`src/rtl/sync_rr_arbiter.sv`:
```
// sync_rr_arbiter: round-robin arbiter for N requesters whose request levels
// may be asynchronous to clk. Each request is double-flop synchronized, then a
// two-state arbiter hands out a one-hot, level-held grant. An optional hold
// timeout revokes a stuck grant and locks the offender out until it drops its
// request.
module sync_rr_arbiter #(
  parameter int N       = 4,
  parameter int TIMEOUT = 255,
  parameter int IDW     = (N > 1) ? $clog2(N) : 1,
  parameter int CW      = (TIMEOUT > 0) ? $clog2(TIMEOUT + 1) : 1
) (
  input  logic           clk,
  input  logic           reset,
  input  logic [N-1:0]   req_async,
  output logic [N-1:0]   gnt,
  output logic           gnt_valid,
  output logic [IDW-1:0] gnt_id,
  output logic           timeout_pulse,
  output logic [N-1:0]   locked
);

  typedef enum logic [0:0] {
    IDLE  = 1'b0,
    GRANT = 1'b1
  } state_t;

  localparam bit             TO_EN    = (TIMEOUT > 0);
  localparam logic [CW-1:0]  CNT_LAST = (TIMEOUT > 0) ? CW'(TIMEOUT - 1) : '0;
  localparam logic [IDW-1:0] LAST_ID  = IDW'(N - 1);

  // First set bit of e, searching upward from p and wrapping modulo N.
  function automatic logic [IDW-1:0] rr_pick(input logic [N-1:0] e,
                                             input logic [IDW-1:0] p);
    logic [IDW-1:0] w;
    logic           found;
    int             j;
    w     = '0;
    found = 1'b0;
    for (int k = 0; k < N; k++) begin
      j = int'(p) + k;
      if (j >= N) begin
        j = j - N;
      end else begin
        j = j;
      end
      if (!found && e[j]) begin
        w     = IDW'(j);
        found = 1'b1;
      end else begin
        found = found;
      end
    end
    return w;
  endfunction

  logic [N-1:0]   sync1_r;
  logic [N-1:0]   sync2_r;
  logic [N-1:0]   req_s;
  state_t         state_r;
  state_t         state_nxt_s;
  logic [IDW-1:0] ptr_r;
  logic [CW-1:0]  cnt_r;

  logic [N-1:0]   elig_s;
  logic [IDW-1:0] winner_s;
  logic           release_s;
  logic           revoke_s;
  logic [IDW-1:0] next_ptr_s;

  logic [N-1:0]   gnt_nxt_s;
  logic           valid_nxt_s;
  logic [IDW-1:0] id_nxt_s;
  logic           pulse_nxt_s;
  logic [N-1:0]   locked_nxt_s;
  logic [IDW-1:0] ptr_nxt_s;
  logic [CW-1:0]  cnt_nxt_s;

  assign req_s = sync2_r;

  // Two-flop synchronizer; the only logic that samples req_async.
  always_ff @(posedge clk or negedge reset) begin
    if (!reset) begin
      sync1_r <= '0;
      sync2_r <= '0;
    end else begin
      sync1_r <= req_async;
      sync2_r <= sync1_r;
    end
  end

  // Shared decode: eligible set, round-robin winner and grant-end conditions.
  always_comb begin
    elig_s     = req_s & ~locked;
    winner_s   = rr_pick(elig_s, ptr_r);
    release_s  = (state_r == GRANT) && !req_s[gnt_id];
    revoke_s   = (state_r == GRANT) && req_s[gnt_id] && TO_EN && (cnt_r == CNT_LAST);
    if (gnt_id == LAST_ID) begin
      next_ptr_s = '0;
    end else begin
      next_ptr_s = gnt_id + IDW'(1);
    end
  end

  // State register.
  always_ff @(posedge clk or negedge reset) begin
    if (!reset) begin
      state_r <= IDLE;
    end else begin
      state_r <= state_nxt_s;
    end
  end

  // Next-state logic: arbitrate only from IDLE, leave GRANT on release or revoke.
  always_comb begin
    state_nxt_s = state_r;
    case (state_r)
      IDLE: begin
        if (elig_s != '0) begin
          state_nxt_s = GRANT;
        end else begin
          state_nxt_s = IDLE;
        end
      end
      GRANT: begin
        if (release_s || revoke_s) begin
          state_nxt_s = IDLE;
        end else begin
          state_nxt_s = GRANT;
        end
      end
      default: state_nxt_s = IDLE;
    endcase
  end

  // Output logic: next values of grant, pointer, hold counter and lockout flags.
  always_comb begin
    gnt_nxt_s    = gnt;
    valid_nxt_s  = gnt_valid;
    id_nxt_s     = gnt_id;
    pulse_nxt_s  = 1'b0;
    ptr_nxt_s    = ptr_r;
    cnt_nxt_s    = cnt_r;
    locked_nxt_s = locked & req_s;
    case (state_r)
      IDLE: begin
        if (elig_s != '0) begin
          gnt_nxt_s           = '0;
          gnt_nxt_s[winner_s] = 1'b1;
          valid_nxt_s         = 1'b1;
          id_nxt_s            = winner_s;
          cnt_nxt_s           = '0;
        end else begin
          gnt_nxt_s   = '0;
          valid_nxt_s = 1'b0;
          id_nxt_s    = '0;
        end
      end
      GRANT: begin
        if (release_s || revoke_s) begin
          gnt_nxt_s   = '0;
          valid_nxt_s = 1'b0;
          id_nxt_s    = '0;
          ptr_nxt_s   = next_ptr_s;
          cnt_nxt_s   = '0;
          if (revoke_s) begin
            pulse_nxt_s          = 1'b1;
            locked_nxt_s[gnt_id] = 1'b1;
          end else begin
            pulse_nxt_s = 1'b0;
          end
        end else if (TO_EN) begin
          cnt_nxt_s = cnt_r + CW'(1);
        end else begin
          cnt_nxt_s = cnt_r;
        end
      end
      default: begin
        gnt_nxt_s   = '0;
        valid_nxt_s = 1'b0;
        id_nxt_s    = '0;
      end
    endcase
  end

  // Registered outputs plus round-robin pointer and hold counter.
  always_ff @(posedge clk or negedge reset) begin
    if (!reset) begin
      gnt           <= '0;
      gnt_valid     <= 1'b0;
      gnt_id        <= '0;
      timeout_pulse <= 1'b0;
      locked        <= '0;
      ptr_r         <= '0;
      cnt_r         <= '0;
    end else begin
      gnt           <= gnt_nxt_s;
      gnt_valid     <= valid_nxt_s;
      gnt_id        <= id_nxt_s;
      timeout_pulse <= pulse_nxt_s;
      locked        <= locked_nxt_s;
      ptr_r         <= ptr_nxt_s;
      cnt_r         <= cnt_nxt_s;
    end
  end

endmodule

```
`config.mk`:
```
export PLATFORM = asap7
export DESIGN_NAME = sync_rr_arbiter
export DESIGN_NICKNAME = d
export VERILOG_FILES = /design/src/rtl/sync_rr_arbiter.sv
export SDC_FILE = /design/constraint.sdc
export NUM_CORES = 1
export LEC_CHECK = 0
export ABC_AREA = 1
export BUFFER_PORTS_ARGS = -buffer_cell BUFx4_ASAP7_75t_R
export CORE_MARGIN = 0.5
export CORE_UTILIZATION = 50
export CORNER = WC
export CTS_BUF_LIST = BUFx8_ASAP7_75t_R
export DETAILED_ROUTE_END_ITERATION = 7
export PLACE_DENSITY = 0.78
export SKIP_LAST_GASP = 1
export SYNTH_ARGS = -nofsm -noshare
export SYNTH_HDL_FRONTEND = slang
export SYNTH_SLANG_ARGS = --single-unit
```
`constraint.sdc`:
```
# times in ps, capacitances in fF
create_clock -name clk -period 480 [get_ports clk]
set_input_delay 96 -clock clk [delete_from_list [all_inputs] [get_ports clk]]
set_output_delay 96 -clock clk [all_outputs]
set_load 1 [all_outputs]
```
=== After elaboration in Yosys (flattened, before gate mapping) ===
Index checks and enable logic that the tools add are counted.

* Add/sub/neg operators: 9
* Eq/ne operators: 4
* Magnitude comparators: 12
* Reduce and logical (&&, ||, !) cells: 15
* Multiplexer cells: 50
* Bitwise gates (word level): 5

{| class="wikitable"
|+ Operators by type and width
! operator !! number
|-
| 32-bit by 4-bit < comparator with 1-bit output (second input constant) || 4
|-
| 32-bit two-way mux || 4
|-
| 1-bit two-way mux || 20
|-
| 4-bit two-way mux || 5
|-
| 8-bit two-way mux || 2
|-
| 8-bit one-hot mux with 2 select lines || 1
|-
| 2-bit two-way mux || 7
|-
| 3-bit by 3-bit subtractor with 4-bit output (second input constant) || 3
|-
| 1-bit binary-select mux with 2-bit select || 5
|-
| 3-bit >= comparator (second input constant) || 3
|-
| 8-bit by 1-bit adder with 8-bit output (second input constant) || 1
|-
| 4-bit bitwise AND || 2
|-
| 8-bit == test (second input constant) || 1
|-
| 1-bit logical AND || 8
|-
| 4-bit one-hot mux with 2 select lines || 1
|-
| 2-bit by 2-bit adder with 3-bit output (second input constant) || 2
|-
| 2-bit by 3-bit < comparator with 1-bit output (second input constant) || 2
|-
| 1-bit demux with 2-bit select || 2
|-
| 2-bit by 1-bit >= comparator with 1-bit output (second input constant) || 2
|-
| 1-bit zero test || 4
|-
| 4-bit NOT || 1
|-
| 4-bit bitwise OR || 1
|-
| 1-bit one-hot mux with 2 select lines || 2
|-
| 2-bit one-hot mux with 2 select lines || 1
|-
| 11 further kinds || 11
|}

* Input port bits: 6
* Bits in registers: 31
* Word-level logic and storage cells: 105
* Output and inout bits: 12

=== Logic depth before layout (Yosys ltp) ===
Gate-level depths: netlist (run 1).

* Depth after elaboration: 21
* Depth in mapped cells: 11

=== Worst setup path before layout (run 1) ===
OpenSTA, ideal clock, no wires.

* Path kind: register to register
* Start: register ptr_r[0]
* End: register gnt[2]
* Path buffers: 1
* Cell stages (with the launch flop): 12
* Data required time: 442.6 ps
* Path slack: 49.1 ps
* Library setup time: 37.4 ps
* Arrival time: 393.5 ps
* Path through: DFFASRHQNx1 > INVx3 > BUFx12f > OAI21x1 > NAND2x1 > NAND2x1 > NAND2x2 > OR2x2 > NAND2x2 > NAND2x2 > INVx3 > OAI21x1

* Cells in the longest elaborated chain, start to end: 21

{| class="wikitable"
|+ Ends and longest elaborated chain
! what !! line !! text
|-
| from (decl) || 61 || <nowiki>logic [IDW-1:0] ptr_r;</nowiki>
|-
| from (signal assigned) || 201 || <nowiki>ptr_r <= ptr_nxt_s;</nowiki>
|-
| parallel branches: the longest is 14 deep, another holds 3-bit by 3-bit subtractor with 4-bit output || -- ||
|-
| 2-bit two-way mux * || 46 || <nowiki>if (!found && e[j]) begin</nowiki>
|-
| 2-bit by 3-bit < comparator with 1-bit output (implied by the code) or 2-bit by 1-bit >= comparator with 1-bit output (tied branches) || 148 || <nowiki>gnt_nxt_s[winner_s] = 1'b1;</nowiki>
|-
| 1-bit logical AND (implied by the code) || 148 ||
|-
| 1-bit two-way mux (implied by the code) || 148 ||
|-
| 1-bit demux with 2-bit select * || 148 ||
|-
| 4-bit two-way mux * || 146 || <nowiki>if (elig_s != '0) begin</nowiki>
|-
| 4-bit one-hot mux with 2 select lines * || 144 || <nowiki>case (state_r)</nowiki>
|-
| to (signal assigned) || 196 || <nowiki>gnt <= gnt_nxt_s;</nowiki>
|-
| to (decl) || 15 || <nowiki>output logic [N-1:0] gnt,</nowiki>
|}

Mark *: on every way between the ends. The select of a mux whose other input is x is not followed.
A chain may end at the register's enable or synchronous reset.

=== Worst setup path in the final report (run 1) ===
Same ends and word-level chain as after synthesis.

==> out/metrics.cfg, run 1 <==
[outcome]
status=complete, no violations

[finish]
syn2layout_area_growth_pct=16.9
final_cell_count_no_fill=317
fillers=290
drive_gt1_share_pct=24.5
fin_nets=266
final_area_um2=34.5
n_antenna_cell=0

[synthesis]
syn_area_per_cell_um2=0.143
synth_cells=206
synth-xor-area-share_pct=4.93
ys_warn_count=1
syn_area_um2=29.6
ys_ff_latch=31
synth-adder-area-share_pct=0
synth-simple-area-share_pct=23.1
synth_compound_area_share_pct=20.6
ys_seq_area_share_pct=39.8
synth_comb_area_leader=simple AND/OR/NAND/NOR gates
ys_types=32

[cts]
cts_resized=0
clkLatencyLatePin_ps=66
max-clock-path-buffers=2
clockRootBuffer=BUFx8
cts_setup_buffers=0
cts_tree=done
cts.clk_slew.worst_paths_ps=21
htree_levels=2
cts_hold_buf=0
clock_sinks=31
cts_buffers=5

[timing]
drv_slew=0
setup_viol=0
fin_worst_skew_ps=2.64
setup-tns-final_ps=0
min_period_over_period_pct=95.3
rsz0062_at_grt=no
max_freq_mhz=2190
slew_headroom_pct=61.2
hold_viol=0
worst_pin_slew_ps=124
min_period_ps=457

[floorplanning]
die_y_um=8.69
start_util_pct=51.3
core_area_um2=57.6
die_area_um2=75.5
row_count=28
ios=18
die_w_um=8.69

[route]
antenna_left=0
routed_wl_um=441
dr.pass1.iters=2
dr_total_vias=1826
drc=0
post_drt_via_cell_ratio=5.76
avgRoutedWirePerCell_um=1.39
drt_iter0_drc=19

[worst_setup_path]
critPathArrivalTime_ps=492
cp_max_fo=5
end_kind=register
start_kind=register
critPathKind=reg -> reg
r2r_setup_slack_ps=23
crit_required_ps=515

[placed_design]
placed_cell_area_um2=33.4
port_buffers=17
place_hpwl_um=343
gp_congestion=0.543
placedCellCount=309

[power]
finalPower_mw=0.280
leakage_nw=339
peakVddDrop_mv=1.97
pwr_density_cell_nw_per_um2=8120

[global_route]
overflow=0
track_usage_pct=7.88
grt_pass1_vias=1700
grt_pass1_wl_um=743
grt_max_degree=32

[hold_path]
hp-class=in -> reg

[run]
max-cap-violations=0

[metal layers]
layer  wire (um)  global-route usage (%)  part of all wire [%]  up-vias
M1             -                       -                     -      721
M2           171                    17.2                    39     1016
M3           227                    15.9                    51       69
M4            27                    2.33                   6.1       20
M5            14                    3.23                   3.2        0
M6             0                       0                     0        0
M7             0                       0                     0        -
[critical path, stage by stage (launching register included)]
cell,delay [ps]
DFFASRHQNx1,109
BUFx2,58
XOR2x1,49
AOI21x1,45
INVx3,25
NAND2x2,20
OR2x2,35
NAND2x2,19
NAND2x2,26
INVx3,17
OAI21x1,19
[cells in the final DEF, fill, tap and decap left out, types with 2 or more instances in the layout]
| cell | instances |
|---|---|
| AND3x1 | 2 |
| AND4x1 | 2 |
| AO21x1 | 10 |
| AOI21x1 | 12 |
| BUFx2 | 9 |
| BUFx4 | 17 |
| BUFx8 | 5 |
| DFFASRHQNx1 | 31 |
| INVx1 | 25 |
| INVx2 | 5 |
| INVx3 | 7 |
| INVx4 | 3 |
| NAND2x1 | 23 |
| NAND2x2 | 6 |
| NAND3x1 | 4 |
| NOR2x1 | 25 |
| OAI21x1 | 22 |
| OAI22x1 | 4 |
| TIEHIx1 | 31 |
| XNOR2x2 | 2 |
| XOR2x2 | 6 |
[kinds of logic after synthesis]
| family | Yosys count |
|---|---|
| xor+xnor | 9 |
| simple gates | 67 |
| buf+inv | 46 |
| other cells | 1 |
| compound gates | 52 |
| flops | 31 |
[cells in the mapped netlist]
master       number  area [um^2]
DFFASRHQNx1      31         11.8
INVx1            25         1.09
NOR2x1           25         2.19
NAND2x1          23         2.01
OAI21x1          22         2.57
AOI21x1          12         1.40
AO21x1           10        0.875
NAND2x2           6        0.875
XOR2x2            6        0.962
INVx2             5        0.292
INVx3             5        0.365
NAND3x1           4        0.642
OAI22x1           4        0.583
BUFx12f           3        0.787
BUFx3             3        0.262
AND3x1            2        0.175
AND4x1            2        0.204
BUFx6f            2        0.292
INVx4             2        0.175
XNOR2x2           2        0.321
AND2x2            1       0.0875
AND5x1            1        0.117
AO22x1            1        0.131
AOI211x1          1        0.175
AOI221x1          1        0.204
BUFx4f            1        0.117
NOR3x1            1        0.160
NOR3x2            1        0.292
OA22x2            1        0.146
OR2x2             1       0.0875
TIEHIx1           1       0.0437
XOR2x1            1        0.175
[through the flow]
stage	hold WS (ps)	utilization [%]	setup WS [ps]
6_report	41.2	60.0	22.6
3_5_place_dp	67.7	58.1	22.4
3_3_place_gp	67.5	58.1	32.4
4_1_cts	40.1	60.0	21.7
2_1_floorplan	67.2	-	49.1
5_1_grt	37.9	60.0	7.03
[flip-flops by register name (all words and copies together), names as in the netlist]
register       count
cnt_r              8
req_s              4
ptr_r              2
timeout_pulse      1
state_r            1
sync1_r            4
gnt_valid          1
gnt                4
gnt_id             2
locked             4
[path summary, 6_finish.rpt]
kind / from / endpoint / cells after the start
min in group asynchronous: reset / gnt[2] / 1
max reg2reg: ptr_r[0] / gnt[2] / 10
max in group asynchronous: reset / sync1_r[0] / 1
min: req_async[2] / sync1_r[2] / 1
min reg2reg: sync1_r[2] / req_s[2] / 1
max: ptr_r[0] / gnt[2] / 10
[final cells by class]
type,instances,area [um^2],area share (%)
clock inverters,3,0.233,0.675
repair buffers,26,2.39,6.92
flip-flops and latches,31,11.8,34.0
tie cells,31,1.36,3.93
well taps,56,1.63,4.73
multi-input cells,128,14.4,41.6
clock buffers,5,0.875,2.53
inverters,37,1.92,5.57
[report_power, final]
part | internal, mW | switching, mW | total, mW
sequential | 0.0580 | 0.0106 | 0.0687
combinational | 0.0584 | 0.100 | 0.159
clock | 0.0298 | 0.0229 | 0.0527
No activity file was read; power rests on OpenSTA's default activity.
==> run 2: changes to the inputs <==
--- a/config.mk
+++ b/config.mk
@@ -7,12 +7,13 @@
 export LEC_CHECK = 0
 export ABC_AREA = 1
 export BUFFER_PORTS_ARGS = -buffer_cell BUFx4_ASAP7_75t_R
-export CORE_MARGIN = 0.5
+export CORE_MARGIN = 0.75
 export CORE_UTILIZATION = 50
 export CORNER = WC
 export CTS_BUF_LIST = BUFx8_ASAP7_75t_R
 export DETAILED_ROUTE_END_ITERATION = 7
 export PLACE_DENSITY = 0.78
+export RECOVER_POWER = 50
 export SKIP_LAST_GASP = 1
 export SYNTH_ARGS = -nofsm -noshare
 export SYNTH_HDL_FRONTEND = slang
==> run 2 against run 1 <==
- final area down 0.51%
- flip-flop and latch count unchanged
- count of clock-buffer cells in the layout unchanged
- setup slack gained 6.1 ps
- clock skew grew 0.39 ps
- sequential share of layout area grew 0.17 points
- die area increased by 12%
- total power shrank 1.0%
==> out/metrics.cfg, run 2 (synthesized netlist as in run 1, its figures left out) <==
[worst_setup_path]
rr_startpoint=ptr_r[0]  ; unchanged
r2r_setup_slack_ps=29  ; was 23 ps
start_kind=register  ; unchanged
crit_required_ps=515  ; about the same
critPathArrivalTime_ps=486  ; was 492 ps
end_kind=register  ; unchanged
r2r_cells=10  ; unchanged
critPathKind=reg -> reg  ; unchanged
r2r-end=gnt[2]  ; unchanged
cp_max_fo=10  ; was 5

[hold_path]
min_from=req_async[0]  ; was req_async[2]
hold_path_end=sync1_r[0]  ; was sync1_r[2]
hp-class=in -> reg  ; unchanged
hold_path_depth=1  ; unchanged

[timing]
hold_viol=0  ; unchanged
setup_viol=0  ; unchanged
min_period_ps=451  ; was 457 ps
rsz0062_at_grt=no  ; unchanged
min_period_over_period_pct=94.0  ; was 95.3%
max_freq_mhz=2220  ; was 2190 MHz
fin_worst_skew_ps=3.03  ; was 2.64 ps
drv_slew=0  ; unchanged
slew_headroom_pct=36.8  ; was 61.2%
hold_ws_ps=42.4  ; was 41.2 ps
worst_pin_slew_ps=202  ; was 124 ps
setup-tns-final_ps=0  ; unchanged

[finish]
regArea_um2=11.8  ; unchanged
syn2layout_area_growth_pct=16.3  ; was 16.9%
fillers=333  ; was 290
multiInputGateArea_um2=14.4  ; unchanged
drive_gt1_share_pct=23.6  ; was 24.5%
largest-register=cnt_r  ; unchanged
fin_nets=264  ; was 266
layout_common_cells=DFFASRHQNx1, TIEHIx1, INVx1, NOR2x1, NAND2x1  ; unchanged
n_antenna_cell=0  ; unchanged
largest_reg_flops=8  ; unchanged

[route]
dr_total_vias=1781  ; was 1826
avgRoutedWirePerCell_um=1.36  ; was 1.39 um
wl_m4_um=25  ; was 27 um
antenna_left=0  ; unchanged
routed_wl_um=429  ; was 441 um
dr.pass1.iters=3  ; was 2
drt_iter0_drc=34  ; was 19
wl_m2_um=162  ; was 171 um
drc=0  ; unchanged
top_layer=M5  ; unchanged
post_drt_via_cell_ratio=5.65  ; was 5.76
route.m3.wl_um=230  ; was 227 um

[global_route]
grt_pass1_vias=1809  ; was 1700
track_usage_pct=6.91  ; was 7.88%
grt_pass1_wl_um=762  ; was 743 um
overflow=0  ; unchanged
grt_max_degree=32  ; unchanged

[floorplanning]
die_w_um=9.19  ; was 8.69 um
row_count=28  ; unchanged
ios=18  ; unchanged
core_area_um2=58.0  ; was 57.6 um^2
die_area_um2=84.4  ; was 75.5 um^2
die_y_um=9.19  ; was 8.69 um
start_util_pct=51.0  ; was 51.3%

[power]
power.internal_mw=0.146  ; about the same
pwr_density_cell_nw_per_um2=8080  ; was 8120 nW/um^2
seq_power_share_pct=24.9  ; was 24.5%
p_comb_share_pct=56.8  ; was 56.7%
switching_share_pct=47.4  ; was 47.7%
switchingPower_mw=0.132  ; was 0.134 mW
power.share.clock_pct=18.3  ; was 18.8%
peakVddDrop_mv=2.60  ; was 1.97 mV
leakage_nw=337  ; was 339 nW

[cts]
clock_sinks=31  ; unchanged
max-clock-path-buffers=2  ; unchanged
cts_setup_buffers=0  ; unchanged
htree_levels=2  ; unchanged
cts.clk_slew.worst_paths_ps=20  ; was 21 ps
cts_hold_buf=0  ; unchanged
cts_tree=done  ; unchanged
cts_buffers=5  ; unchanged
clkLatencyLatePin_ps=66  ; about the same
cts_resized=0  ; unchanged
clockRootBuffer=BUFx8  ; unchanged

[outcome]
status=complete, no violations  ; unchanged

[run]
max-cap-violations=0  ; unchanged

[placed_design]
place_hpwl_um=352  ; was 343 um
gp_congestion=0.560  ; was 0.543
port_buffers=17  ; unchanged

## run 2: cell types whose count changed in the layout (fill, tap and decap cells not counted)
cell,previous run,this run
INVx2,5,6
INVx3,7,5
BUFx4,17,16
BUFx5,0,1
BUFx2,9,7
INVx1,25,26
## run 2: worst max path at each step
stage | end | cells after the start | from | slack (ps)
after detailed placement | gnt[2] | 10 | ptr_r[0] | 27
after global routing | gnt[2] | 10 | ptr_r[0] | 11
after CTS | gnt[2] | 10 | ptr_r[0] | 28
after global placement | gnt[2] | 10 | ptr_r[0] | 32
after floorplan | gnt[2] | 11 | ptr_r[0] | 49
final | gnt[2] | 10 | ptr_r[0] | 29
## run 2: power groups by stage
stage	sequential (mW)	combinational (mW)	clock, mW
floorplan	0.0673	0.152	0
global placement	0.0701	0.157	0
detailed placement	0.0703	0.158	0
CTS	0.0693	0.158	0.0517
global route	0.0703	0.167	0.0534
finish	0.0692	0.158	0.0507
## run 2: worst max-delay path, stage by stage, from the launching register on
cell and delay, ps:
DFFASRHQNx1 104, BUFx5 63, XOR2x1 48, AOI21x1 45, INVx3 24, NAND2x2 20
OR2x2 35, NAND2x2 19, NAND2x2 26, INVx3 17, OAI21x1 18
## run 2: area by class of cell
type / count / area share, %
multi-input cells: 128 / 41.8
flip-flops and latches: 31 / 34.2
repair buffers: 24 / 6.58
inverters: 37 / 5.60
well taps: 56 / 4.75
tie cells: 31 / 3.95
clock buffers: 5 / 2.55
clock inverters: 3 / 0.552
## run 2: layer usage
layer | GRT usage, % | vias to the layer above
M6 | 0 | 0
M4 | 2.21 | 15
M7 | 0 | -
M5 | 2.11 | 0
M3 | 14.5 | 58
M2 | 14.7 | 991
M1 | - | 717
## run 2: stage by stage
stage,instances,utilization [%],area (um^2),power (mW),setup WS [ps]
final,315,59.3,34.4,0.278,28.7
after global routing,315,59.3,34.4,0.291,11.3
after CTS,315,59.3,34.4,0.279,28.1
after detailed placement,307,57.5,33.3,0.228,27.2
after global placement,307,57.5,33.3,0.227,31.8
after floorplan,236,-,30.9,0.220,49.1
==> run 3: changes to the inputs <==
--- a/config.mk
+++ b/config.mk
@@ -7,12 +7,14 @@
 export LEC_CHECK = 0
 export ABC_AREA = 1
 export BUFFER_PORTS_ARGS = -buffer_cell BUFx4_ASAP7_75t_R
+export CELL_PAD_IN_SITES_DETAIL_PLACEMENT = 1
+export CELL_PAD_IN_SITES_GLOBAL_PLACEMENT = 1
 export CORE_MARGIN = 0.75
 export CORE_UTILIZATION = 50
 export CORNER = WC
 export CTS_BUF_LIST = BUFx8_ASAP7_75t_R
 export DETAILED_ROUTE_END_ITERATION = 7
-export PLACE_DENSITY = 0.78
+export PLACE_DENSITY = 0.91
 export RECOVER_POWER = 50
 export SKIP_LAST_GASP = 1
 export SYNTH_ARGS = -nofsm -noshare
==> constraint.sdc (replaced) <==
# times in ps, capacitances in fF
create_clock -name clk -period 520 [get_ports clk]
set_input_delay 104 -clock clk [delete_from_list [all_inputs] [get_ports clk]]
set_output_delay 104 -clock clk [all_outputs]
set_load 1 [all_outputs]
==> run 3 against run 2 <==
- final cell count decreased by 0.95%
- non-clock buffer count decreased by 2
- sequential share of layout area increased by 0.15 points
- clock power decreased by 2%
- core utilization decreased by 0.25 points
- clock skew about the same
- die area unchanged
- flip-flop and latch count unchanged
- register-to-register slack improved by 31 ps
- hold slack improved by 8.4 ps
- global-route usage increased by 0.44 points
- first-iteration DRC count decreased by 56%
- largest cell class unchanged
- highest routed layer unchanged
==> out/metrics.cfg, run 3 (synthesized netlist as in run 1, its figures left out) <==
[floorplanning]
row_count=28  ; unchanged
die_area_um2=84.4  ; unchanged
core_area_um2=58.0  ; unchanged
die_y_um=9.19  ; unchanged
die_w_um=9.19  ; unchanged
start_util_pct=51.0  ; unchanged
ios=18  ; unchanged

[timing]
max_freq_mhz=2170  ; was 2220 MHz
setup_viol=0  ; unchanged
setup-tns-final_ps=0  ; unchanged
drv_slew=0  ; unchanged
rsz0062_at_grt=no  ; unchanged
hold_viol=0  ; unchanged
slew_headroom_pct=35.2  ; was 36.8%
min_period_ps=460  ; was 451 ps
worst_pin_slew_ps=207  ; was 202 ps
fin_worst_skew_ps=3.08  ; was 3.03 ps
min_period_over_period_pct=88.5  ; was 94.0%

[global_route]
track_usage_pct=7.35  ; was 6.91%
grt_max_degree=32  ; unchanged
grt_pass1_vias=1838  ; was 1809
overflow=0  ; unchanged
grt_pass1_wl_um=811  ; was 762 um

[cts]
cts.clk_slew.worst_paths_ps=20  ; about the same
clock_sinks=31  ; unchanged
cts_buffers=5  ; unchanged
cts_setup_buffers=0  ; unchanged
cts_resized=0  ; unchanged
cts_hold_buf=0  ; unchanged
htree_levels=2  ; unchanged
clkLatencyLatePin_ps=66  ; about the same
cts_tree=done  ; unchanged
max-clock-path-buffers=2  ; unchanged
clockRootBuffer=BUFx8  ; unchanged

[finish]
fin_nets=262  ; was 264
syn2layout_area_growth_pct=15.8  ; was 16.3%
largest_reg_flops=8  ; unchanged
fillers=426  ; was 333
final_area_um2=34.2  ; was 34.4 um^2
n_antenna_cell=0  ; unchanged
largest-register=cnt_r  ; unchanged
layout_common_cells=DFFASRHQNx1, TIEHIx1, INVx1, NOR2x1, NAND2x1  ; unchanged
drive_gt1_share_pct=23.0  ; was 23.6%

[route]
routed_wl_um=462  ; was 429 um
dr_total_vias=1830  ; was 1781
wl_m2_um=182  ; was 162 um
route.m3.wl_um=246  ; was 230 um
post_drt_via_cell_ratio=5.87  ; was 5.65
wl_m4_um=22  ; was 25 um
avgRoutedWirePerCell_um=1.48  ; was 1.36 um
dr.pass1.iters=2  ; was 3
antenna_left=0  ; unchanged
drc=0  ; unchanged
drt_iter0_drc=15  ; was 34

[worst_setup_path]
crit_required_ps=555  ; was 515 ps
r2r_setup_slack_ps=60  ; was 29 ps
critical_path.max_stage_delay_ps=109  ; was 104 ps
start_kind=register  ; unchanged
crit_slowest_cell=DFFASRHQNx1  ; unchanged
r2r_cells=10  ; unchanged
crit_top_cell=NAND2x2  ; unchanged
cp_max_fo=6  ; was 10
end_kind=register  ; unchanged
crit_start=ptr_r[0]  ; unchanged
critPathKind=reg -> reg  ; unchanged
critPathArrivalTime_ps=494  ; was 486 ps
crit_chain=BUFx2, XOR2x1, AOI21x1, INVx3, NAND2x2, OR2x2, NAND2x2, NAND2x2, INVx3, OAI21x1  ; was BUFx5, XOR2x1, AOI21x1, INVx3, NAND2x2, OR2x2, NAND2x2, NAND2x2, INVx3, OAI21x1
rr_startpoint=ptr_r[0]  ; unchanged

[placed_design]
place_hpwl_um=362  ; was 352 um
gp_congestion=0.546  ; was 0.560
port_buffers=17  ; unchanged
placed_cell_area_um2=33.1  ; was 33.3 um^2

[outcome]
status=complete, no violations  ; unchanged

[power]
peakVddDrop_mv=2.10  ; was 2.60 mV
leakage_nw=334  ; was 337 nW
pwr_density_cell_nw_per_um2=7590  ; was 8080 nW/um^2

[hold_path]
min_from=req_async[2]  ; was req_async[0]
hp-class=in -> reg  ; unchanged
hold_path_depth=1  ; unchanged

[run]
max-cap-violations=0  ; unchanged

-- run 3: metrics by stage --
step / util [%] / std cells / hold WS (ps) / power (mW) / worst slack (ps)
finish: 59.0 / 312 / 50.8 / 0.260 / 60.0
global route: 59.0 / 312 / 48.3 / 0.272 / 42.4
floorplan: - / 236 / 67.2 / 0.203 / 89.1
detailed placement: 57.2 / 305 / 68.6 / 0.211 / 56.1
CTS: 59.1 / 312 / 50.0 / 0.261 / 56.7
global placement: 57.2 / 305 / 67.5 / 0.209 / 64.3
-- run 3: report_power, final --
| part | total (mW) | leakage (nW) | switching [mW] | internal (mW) |
|---|---|---|---|---|
| Combinational | 0.146 | 248 | 0.0924 | 0.0529 |
| Sequential | 0.0643 | 65.6 | 0.0106 | 0.0536 |
| Clock | 0.0498 | 20.5 | 0.0188 | 0.0309 |
| Total | 0.260 | 334 | 0.122 | 0.137 |
-- run 3: path summary, 6_finish.rpt --
path | endpoint
setup / recovery | gnt[2]
hold / removal | sync1_r[2]
setup reg to reg | gnt[2]
hold reg to reg | req_s[1]
max in group asynchronous | locked[3]
min in group asynchronous | cnt_r[3]
-- run 3: area by class of cell --
| type | instances | area, um^2 | area share (%) |
|---|---|---|---|
| Inverter | 37 | 1.92 | 5.62 |
| Clock buffer | 6 | 1.05 | 3.07 |
| Tie cell | 31 | 1.36 | 3.96 |
| Sequential cell | 31 | 11.8 | 34.3 |
| Multi-Input combinational cell | 128 | 14.4 | 42.0 |
| Timing Repair Buffer | 22 | 2.07 | 6.05 |
| Tap cell | 56 | 1.63 | 4.77 |
| Clock inverter | 1 | 0.0583 | 0.170 |
-- run 3: critical path, delay by kind of cell (launching register included) --
family / cells / cell delay [ps]
flops: 1 / 109
buf+inv: 3 / 103
simple gates: 4 / 99
compound gates: 2 / 66
xor+xnor: 1 / 51
-- run 3: metal layers --
metal  global-route usage [%]  share of wire [%]
M6                          0                  0
M2                       16.3                 39
M4                       2.11                4.8
M7                          0                  0
M3                       15.1                 53
M5                       2.31                2.4
